`src/rtl/chess_pkg.sv`:
```
// chess_pkg: piece codes, material weights, colours and register map shared by board scoring logic
package chess_pkg;
  localparam int WEIGHT_W = 16;
  typedef enum logic signed [7:0] {
    EMPTY  = 8'sd0,
    PAWN   = 8'sd1,
    KNIGHT = 8'sd2,
    BISHOP = 8'sd3,
    ROOK   = 8'sd4,
    QUEEN  = 8'sd5,
    KING   = 8'sd6
  } piece_t;
  localparam logic signed [1:0] WHITE = 2'sb01;
  localparam logic signed [1:0] BLACK = 2'sb11;
  localparam logic [3:0] REG_CTRL   = 4'd0;
  localparam logic [3:0] REG_BASE   = 4'd1;
  localparam logic [3:0] REG_COUNT  = 4'd2;
  localparam logic [3:0] REG_COLOUR = 4'd3;
  localparam logic signed [WEIGHT_W-1:0] WEIGHTS [0:7] = '{
    16'sd0, 16'sd1, 16'sd3, 16'sd3, 16'sd5, 16'sd9, 16'sd100, 16'sd0
  };
  // Negative codes are black pieces and count against white; unknown codes weigh nothing.
  function automatic logic signed [WEIGHT_W-1:0] piece_weight(input logic signed [7:0] p);
    logic [7:0] mag;
    logic signed [WEIGHT_W-1:0] w;
    mag = p[7] ? -p : p;
    w = mag > 8'(KING) ? '0 : WEIGHTS[mag[2:0]];
    return p[7] ? -w : w;
  endfunction
endpackage

```
`src/rtl/material_acc.sv`:
```
// material_acc: signed accumulator with synchronous clear that saturates symmetrically
module material_acc #(
  parameter int W = 16
) (
  input  logic                clk,
  input  logic                rst_n,
  input  logic                clr,
  input  logic                en,
  input  logic signed [W-1:0] delta,
  output logic signed [W-1:0] acc
);
  localparam logic signed [W:0] MAXV = {2'b00, {(W-1){1'b1}}};
  localparam logic signed [W:0] MINV = -MAXV;
  logic signed [W:0] sum;
  logic signed [W-1:0] nxt;
  always_comb begin
    sum = {acc[W-1], acc} + {delta[W-1], delta};
    nxt = sum > MAXV ? MAXV[W-1:0] : sum < MINV ? MINV[W-1:0] : sum[W-1:0];
  end
  always_ff @(posedge clk) acc <= !rst_n || clr ? '0 : en ? nxt : acc;
endmodule

```
`src/rtl/board_evaluator.sv`:
```
// board_evaluator: reads N 64-square boards from SDRAM, scores each by material
// and reports the index and score of the best board for the side to move.
module board_evaluator import chess_pkg::*; #(
  parameter int SCORE_W    = 16,
  parameter int MAX_BOARDS = 256
) (
  input  logic        clk,
  input  logic        rst_n,
  output logic        slave_waitrequest,
  input  logic [3:0]  slave_address,
  input  logic        slave_read,
  output logic [31:0] slave_readdata,
  input  logic        slave_write,
  input  logic [31:0] slave_writedata,
  input  logic        master_waitrequest,
  output logic [31:0] master_address,
  output logic        master_read,
  input  logic [31:0] master_readdata,
  input  logic        master_readdatavalid
);
  localparam int NB_W = $clog2(MAX_BOARDS + 1);
  typedef enum logic [2:0] {IDLE, INIT, RD_REQ, RD_WAIT, CMP, DONE} state_t;
  state_t state;
  logic [31:0] base, best_idx;
  logic [NB_W-1:0] nboards, b;
  logic [5:0] sq;
  logic signed [1:0] colour;
  logic signed [SCORE_W-1:0] best_score, acc;
  logic busy, better, unused;
  assign busy = state != IDLE;
  assign slave_waitrequest = busy & (slave_read | slave_write);
  assign slave_readdata = slave_address == REG_CTRL  ? best_idx :
                          slave_address == REG_BASE  ? {{(32-SCORE_W){best_score[SCORE_W-1]}}, best_score} :
                          slave_address == REG_COUNT ? {31'b0, busy} : '0;
  // The first board always wins; later boards must be strictly better, so ties keep the lower index.
  assign better = b == '0 || (colour == BLACK ? acc < best_score : acc > best_score);
  assign unused = ^master_readdata[31:8];
  function automatic logic [31:0] addr_of(input logic [NB_W-1:0] bi, input logic [5:0] si);
    return base + 32'({bi, si, 2'b00});
  endfunction
  material_acc #(.W(SCORE_W)) u_acc (
    .clk   (clk),
    .rst_n (rst_n),
    .clr   (state == INIT || state == CMP),
    .en    (state == RD_WAIT && master_readdatavalid),
    .delta (SCORE_W'(piece_weight(master_readdata[7:0]))),
    .acc   (acc)
  );
  always_ff @(posedge clk) begin
    if (!rst_n) begin
      state          <= IDLE;
      master_read    <= 1'b0;
      master_address <= '0;
      best_idx       <= '1;
      best_score     <= '0;
      base           <= '0;
      nboards        <= '0;
      colour         <= WHITE;
      b              <= '0;
      sq             <= '0;
    end else begin
      case (state)
        IDLE: if (slave_write) begin
          if (slave_address == REG_BASE) base <= slave_writedata;
          if (slave_address == REG_COUNT)
            nboards <= slave_writedata > 32'(MAX_BOARDS) ? NB_W'(MAX_BOARDS) : slave_writedata[NB_W-1:0];
          if (slave_address == REG_COLOUR) colour <= $signed(slave_writedata) < 0 ? BLACK : WHITE;
          if (slave_address == REG_CTRL) state <= INIT;
        end
        INIT: begin
          b              <= '0;
          sq             <= '0;
          best_idx       <= '1;
          best_score     <= '0;
          master_address <= base;
          master_read    <= nboards != '0;
          state          <= nboards == '0 ? DONE : RD_REQ;
        end
        RD_REQ: if (!master_waitrequest) begin
          master_read <= 1'b0;
          state       <= RD_WAIT;
        end
        RD_WAIT: if (master_readdatavalid) begin
          sq             <= sq + 6'd1;
          master_read    <= sq != 6'd63;
          master_address <= addr_of(b, sq + 6'd1);
          state          <= sq == 6'd63 ? CMP : RD_REQ;
        end
        CMP: begin
          if (better) begin
            best_idx   <= 32'(b);
            best_score <= acc;
          end
          b              <= b + 1'b1;
          sq             <= '0;
          master_read    <= b + 1'b1 != nboards;
          master_address <= addr_of(b + 1'b1, 6'd0);
          state          <= b + 1'b1 == nboards ? DONE : RD_REQ;
        end
        DONE: state <= IDLE;
        default: state <= IDLE;
      endcase
    end
  end
endmodule

```
`config.mk`:
```
export PLATFORM = asap7
export DESIGN_NAME = board_evaluator
export DESIGN_NICKNAME = d
export VERILOG_FILES = /design/src/rtl/chess_pkg.sv /design/src/rtl/material_acc.sv /design/src/rtl/board_evaluator.sv
export SDC_FILE = /design/constraint.sdc
export NUM_CORES = 1
export LEC_CHECK = 0
export BUFFER_PORTS_ARGS = -buffer_cell BUFx2_ASAP7_75t_R
export CORE_MARGIN = 1.5
export CORE_UTILIZATION = 54
export CORNER = TC
export CTS_CLUSTER_SIZE = 14
export DETAILED_ROUTE_END_ITERATION = 8
export GPL_ROUTABILITY_DRIVEN = 0
export GPL_TIMING_DRIVEN = 0
export PLACE_DENSITY = 0.79
export SLEW_MARGIN = 10
export SYNTH_ARGS = -nofsm -noshare
export SYNTH_HDL_FRONTEND = slang
export SYNTH_HIERARCHICAL = 1
export SYNTH_MINIMUM_KEEP_SIZE = 0
export SYNTH_SLANG_ARGS = --single-unit
```
`constraint.sdc`:
```
# times in ps, capacitances in fF
create_clock -name clk -period 788 [get_ports clk]
set_clock_uncertainty 15 [all_clocks]
set_input_delay 78.8 -clock clk [delete_from_list [all_inputs] [get_ports clk]]
set_output_delay 78.8 -clock clk [all_outputs]
set_load 0.5 [all_outputs]
```
==> results by group, run 1 <==
Status
  – Status: finished clean

Place
  – Port bufs: between 100 and 150
  – DP HPWL: between 2 and 3 mm
  – Placed insts: 1,496

Die
  – Die Y: roughly 20 µm
  – Die Wd: 19.7 µm
  – # rows: slightly above 60
  – Starting Density: approximately 55%
  – # IOs: 140
  – Core area: roughly 270 µm²
  – Die ar.: 390 µm²

Detailed routing
  – DR DRC count: 0
  – Routed vias: around 12,000
  – Total wire length: 3.55 mm
  – DR pass1 iterations: 4
  – Avg Vias per Cell: approximately 8
  – Number of DRC markers in iteration 0: approximately 350
  – Post-route ant nets: 0
  – WL/cell: 2.33 µm

Final layout
  – Area grow syn2layout: 12.7%
  – Fin cells: between 1,500 and 2,000
  – Diode count: 0
  – Share of layout cells above drive strength 1: roughly 46%
  – Final Core Density: between 60 and 70%
  – Final nets: between 1,000 and 1,500

Power and ir drop
  – Pwr/cell area: 4730 mW/mm²
  – Pleak: roughly 180 nW
  – Worst-case vdd ir drop: around 3100 µV

Synth
  – Most numerous cell in the Yosys netlist: DFFHQNx1
  – Top cells by area, synth: DFFHQNx1 26%, OA211x2 6.2%, OA21x2 5.9%, NAND2x1 5.5%, XNOR2x2 5.3%
  – #FFs+latches synth: 135
  – Synth top cells by count: 135 x DFFHQNx1, 121 x INVx1, 96 x NAND2x1
  – Mapped Avg Cell Area: ~0.12 µm²
  – Cell count after synthesis: 1,260
  – Post-synth cell types: 54
  – Yosys warning total: 33
  – Net Count, Synth: about 1,300
  – Syn Std Cell Area: approximately 150 µm²
  – Cell accounting for the most synthesized area: DFFHQNx1
  – Post-synth ARST share: 0%
  – Sequential area share after synthesis: about a quarter
  – Area fraction of the dominant cell type after synthesis: 26.0%
  – Main flop type after synthesis: DFFHQNx1

Global route
  – Global-route wire length before repair: 5.45 mm
  – Pin count of the biggest net entering global routing: 33
  – Total gr overflow: 0
  – GRT Overall Usage: 10.8%
  – Vias in the first global route: 10,700

Setup path
  – Endpoint arrival time on the critical path: around 800 ps
  – WS Path Type: input pin to register
  – Worst Path Required: ~840 ps
  – Startpoint types: input pin
  – FF-to-FF Start: u_acc/acc[0]
  – Critical path endpoint category: register
  – Crit-path cells: BUFx2, OR3x1, AND5x1, AO21x1, OA211x2, OA211x2, OA21x2, AO21x2, AO21x1, AO21x1, MAJx2, OA21x2, MAJx2, MAJx2, FAx1, INVx1, OA211x2, BUFx6f, AO32x1
  – Crit-path max FO: 32
  – Reg-to-reg endpoint: u_acc/acc[4]
  – Slowest cell delay on critical path: approximately 96 ps
  – Worst r2r path cells: 15
  – FF-to-FF setup slack: between 100 and 150 ps
  – Crit path max-delay cell type: FAx1

Timing
  – Slew Viols, Final: 0
  – Post-route clock period utilization: between 90% and 100%
  – Hold Vio Cnt, Final: 0
  – Final setup fails: 0
  – Slew @ Worst Pin: approximately 130 ps
  – F_max: ~1300 MHz
  – Final min period: approximately 750 ps
  – Slew margin rel.: roughly three fifths
  – RSZ-0062 raised after global routing: false

Clocking
  – Hold bufs inserted after CTS: 0
  – CTS max path bufs: 2
  – CTS sink count: between 100 and 150
  – Root buf cell: BUFx4
  – Worst-Skew Late Latency: approximately 87 ps
  – Setup bufs post-CTS: 0
  – CTS tree: built
  – Count of cells resized by post-cts repair: 0
  – CTS buffer count: 17
  – H-tree depth: 4
  – CTS clk-pin slew, worst paths: roughly 21 ps

Hold path
  – Hold Startpoint: slave_writedata[19]
  – Hold Path Class: input pin to register
  – Hold path endpoint: base[19]
  – Hold Path Cell Cnt: 2

Run
  – MaxCap Viol Count: 0
cell type report:
type | count | area, µm²
Fill cell | 1496 | 104
Multi-Input combinational cell | 893 | 97.5
Sequential cell | 135 | 39.4
Buffer | 101 | 8.66
Timing Repair Buffer | 114 | 8.31
Inverter | 131 | 5.96
Clock buffer | 21 | 4.88
Tap cell | 122 | 3.56
Clock inverter | 11 | 2.42
worst max-delay path, delay by kind of cell:
family / cells / cell delay, ps
adder cells (fa/ha/maj): 4 / 183
buffers and inverters: 3 / 94
AND/OR/NAND/NOR: 2 / 56
AO/OA/AOI/OAI: 10 / 380
cell usage in the layout (no fill, tap or decap), types with 28 or more instances in the layout:
cell	n
AND3x1	44
XNOR2x2	50
AND2x2	64
OR2x2	28
NAND2x1	96
BUFx2	196
XOR2x2	30
DFFHQNx1	135
AO21x1	59
OR4x1	30
OA211x2	80
INVx1	121
NOR2x1	66
OA21x2	87
OR3x1	60
state kept, by name, indices dropped and copies added, names as in the netlist:
signal,flops
sq,6
colour,1
best_score,16
state,3
nboards,9
b,9
base,32
u_acc/acc,16
master_address,32
best_idx,10
master_read,1
layer usage:
layer	vias up	routed length [µm]	global-route usage, %
M2	6531	1410	27.2
M6	0	0	0
M7	-	0	0
M1	4626	-	-
M3	777	1620	20.3
M4	82	447	2.92
M5	4	78	2.25
cell families after synthesis:
kind of cell | Yosys count | synth area share (%)
compound gates | 348 | 26.2
xor+xnor | 83 | 8.82
fa+ha+maj | 31 | 3.03
buf+inv | 232 | 9.65
flops | 135 | 26.0
simple gates | 431 | 26.3
metrics by stage:
step | total power (W) | hold slack, ps | setup TNS, ps | setup slack (ps) | cell area (µm²)
final | 0.000807 | 7.83 | 0 | 38.2 | 171
after global routing | 0.000829 | 3.13 | 0 | 17.9 | 171
after CTS | 0.000806 | 7.70 | 0 | 48.1 | 171
after detailed placement | 0.000565 | 43.2 | -463 | -39.7 | 163
after global placement | 0.000563 | 44.1 | -435 | -38.5 | 163
after floorplan | 0.000503 | 41.4 | 0 | 11.6 | 151
worst max-delay path by stage:
| stage | endpoint | cells past startpoint | startpoint |
|---|---|---|---|
| 5_1_grt | u_acc/acc[4] | 19 | master_readdata[1] |
| 3_3_place_gp | u_acc/acc[4] | 19 | master_readdata[1] |
| 2_1_floorplan | u_acc/acc[0] | 19 | master_readdata[1] |
| 3_5_place_dp | u_acc/acc[4] | 19 | master_readdata[1] |
| 4_1_cts | u_acc/acc[4] | 19 | master_readdata[1] |
| 6_report | u_acc/acc[4] | 19 | master_readdata[1] |
power by group:
part / internal [W] / switching [W]
Clock: 0.000143 / 0.000104
Sequential: 0.000246 / 0.0000142
Combinational: 0.000135 / 0.000165
Total: 0.000524 / 0.000283
Note: power is estimated with default switching activity, not from simulation.
==> run 2, diff against run 1 <==
--- a/config.mk
+++ b/config.mk
@@ -6,6 +6,7 @@
 export NUM_CORES = 1
 export LEC_CHECK = 0
 export BUFFER_PORTS_ARGS = -buffer_cell BUFx2_ASAP7_75t_R
+export CORE_ASPECT_RATIO = 1.2
 export CORE_MARGIN = 1.5
 export CORE_UTILIZATION = 54
 export CORNER = TC
==> results by group, run 2 (synthesized netlist as in run 1, its figures left out) <==
Status
  – Status: finished clean

Hold path
  – Hold Path Class: input pin to register

Clocking
  – H-tree depth: 4 (unchanged)
  – CTS max path bufs: 2 (unchanged)
  – Hold bufs inserted after CTS: 0 (unchanged)
  – Count of cells resized by post-cts repair: 0 (unchanged)
  – Worst-Skew Late Latency: 89 ps (+2 ps)
  – CTS sink count: 135 (unchanged)
  – Setup bufs post-CTS: 0 (unchanged)
  – CTS clk-pin slew, worst paths: 17 ps (-4 ps)
  – CTS tree: built
  – Root buf cell: BUFx4
  – CTS buffer count: 17 (unchanged)

Die
  – Core area: 275 µm² (+0.24%)
  – # rows: 67 (+9.8%)
  – Die Wd: 18.3 µm (-7.4%)
  – Die ar.: 390 µm² (+0.10%)
  – # IOs: 140 (unchanged)
  – Starting Density: 55.0% (-0.13 points)
  – Die Y: 21.3 µm (+8.1%)

Power and ir drop
  – Combinational Power Share: 37.5% (+0.4 points)
  – Net Sw Frac: 34.2% (-0.82 points)
  – Overall power: 0.000808 W (+0.15%)
  – Pwr/cell area: 4750 mW/mm² (+0.49%)
  – Sequential share of power: 32.4% (about the same)
  – NetSw: 0.000277 W (-2.2%)
  – Clk pwr share: 30.1% (-0.5 points)
  – Pleak: 184 nW (about the same)
  – Internal Pwr Total: 0.000531 W (+1.4%)
  – Worst-case vdd ir drop: 1700 µV (-45%)

Global route
  – M2 usage: 22.6% (-4.5 points)
  – GR Util M4: 2.51% (-0.42 points)
  – Vias in the first global route: 10,900 (+2.6%)
  – Global-route wire length before repair: 5.67 mm (+4.0%)
  – Total gr overflow: 0 (unchanged)
  – Pin count of the biggest net entering global routing: 33 (unchanged)
  – GRT Overall Usage: 11.2% (+0.43 points)
  – Top Usage Layer GRT: M3
  – Grt M3 use: 26.1% (+5.8 points)

Place
  – DP HPWL: 2.89 mm (+4.2%)
  – Post-DP Area: 164 µm² (+0.21%)
  – Port bufs: 114 (unchanged)
  – Placed insts: 1,508 (+0.80%)

Final layout
  – Fin cells: 1,540 (+0.79%)
  – Share of layout cells above drive strength 1: 46.0% (unchanged)
  – Diode count: 0 (unchanged)
  – Fillers: 1,495 (-0.067%)
  – Area grow syn2layout: 12.3%
  – Most common cell after layout, fill and taps aside: BUFx2
  – Final nets: 1,474 (unchanged)
  – Largest regs: base (32), master_address (32)
  – Commonest cells after routing, fill and taps aside: 197 x BUFx2, 135 x DFFHQNx1, 121 x INVx1
  – Final Core Density: 61.7% (-0.36 points)
  – Post-route cell area: 170 µm² (-0.34%)

Detailed routing
  – M2 Routed Length: 1.24 mm (-12%)
  – Total wire length: 3.70 mm (+4.0%)
  – Routed vias: 12,200 (+1.7%)
  – DR DRC count: 0 (unchanged)
  – WL M4: 319 µm (-29%)
  – Number of DRC markers in iteration 0: 287 (-19%)
  – M3 routed WL: 2.05 mm (+27%)
  – Avg Vias per Cell: 7.94 (+0.94%)
  – WL/cell: 2.40 µm (+3.2%)
  – DR pass1 iterations: 4 (unchanged)
  – Post-route ant nets: 0 (unchanged)

Setup path
  – Crit path max-delay cell type: FAx1
  – WS Path Type: input pin to register
  – Startpoint types: input pin
  – FF-to-FF setup slack: 133 ps (+3 ps)
  – Endpoint arrival time on the critical path: 798 ps (about the same)
  – Crit-path cells: BUFx2, OR3x1, AND5x1, AO21x1, OA211x2, OA211x2, OA21x2, AO21x2, AO21x1, AO21x1, MAJx2, OA21x2, MAJx2, MAJx2, FAx1, INVx1, OA211x2, BUFx6f, AO32x1
  – Critical path endpoint category: register
  – Slowest cell delay on critical path: 94 ps (-2 ps)
  – Worst Path Required: 840 ps (+3 ps)
  – Crit-path max FO: 32 (unchanged)

Timing
  – RSZ-0062 raised after global routing: false
  – Slew margin rel.: 60.2% (+2.0 points)
  – F_max: 1340 MHz (+0.43%)
  – Final setup fails: 0 (unchanged)
  – Hold Vio Cnt, Final: 0 (unchanged)
  – Post-route clock period utilization: 94.7% (-0.41 points)
  – Slew Viols, Final: 0 (unchanged)
  – Final min period: 747 ps (-3.25 ps)
  – Slew @ Worst Pin: 127 ps (-6.41 ps)

Run
  – MaxCap Viol Count: 0 (unchanged)
==> run 2: path summary, 6_finish.rpt <==
| kind | from | endpoint | cells after the start |
|---|---|---|---|
| worst max register to register | u_acc/acc[0] | u_acc/acc[12] | 15 |
| worst max-delay path | master_readdata[1] | u_acc/acc[12] | 19 |
| worst min-delay path | slave_writedata[10] | base[10] | 2 |
| worst min register to register | master_address[3] | master_address[3] | 1 |
==> run 2: power groups by stage <==
stage	Combinational, W	Clock [W]	Sequential, W
final	0.000303	0.000243	0.000261
after floorplan	0.000237	0	0.000266
after global placement	0.000299	0	0.000268
after detailed placement	0.000300	0	0.000268
after global routing	0.000315	0.000250	0.000262
after CTS	0.000302	0.000244	0.000261
==> run 2: area by class of cell <==
type                    instances  area (µm²)  share of cell area (%)
well taps                     134        3.91                    2.30
clock inverters                 8        1.01                   0.592
repair buffers                114        8.31                    4.89
inverters                     131        5.96                    3.51
plain buffers                 101        8.66                    5.09
clock buffers                  24        5.37                    3.16
flip-flops and latches        135        39.4                    23.1
multi-input cells             893        97.5                    57.3
==> run 2: per-stage QoR <==
step / worst slack, ps / setup TNS [ps] / hold WS, ps
2_1_floorplan: 11.6 / 0 / 41.4
3_3_place_gp: -36.5 / -433 / 43.4
3_5_place_dp: -40.3 / -493 / 43.2
4_1_cts: 48.2 / 0 / 4.93
5_1_grt: 27.2 / 0 / 3.17
6_report: 41.5 / 0 / 9.86
==> run 2: critical path, delay by kind of cell <==
family                     cells  cell delay [ps]
adders and majority gates      4              181
AOI/OAI and AO/OA             10              381
and+or+nand+nor                2               56
buffers and inverters          3               93
==> run 2: layer usage <==
| metal | up-vias | part of all wire (%) |
|---|---|---|
| M1 | 4624 | - |
| M2 | 6742 | 33 |
| M3 | 751 | 55 |
| M4 | 111 | 8.6 |
| M5 | 0 | 2.5 |
| M6 | 0 | 0 |
| M7 | - | 0 |
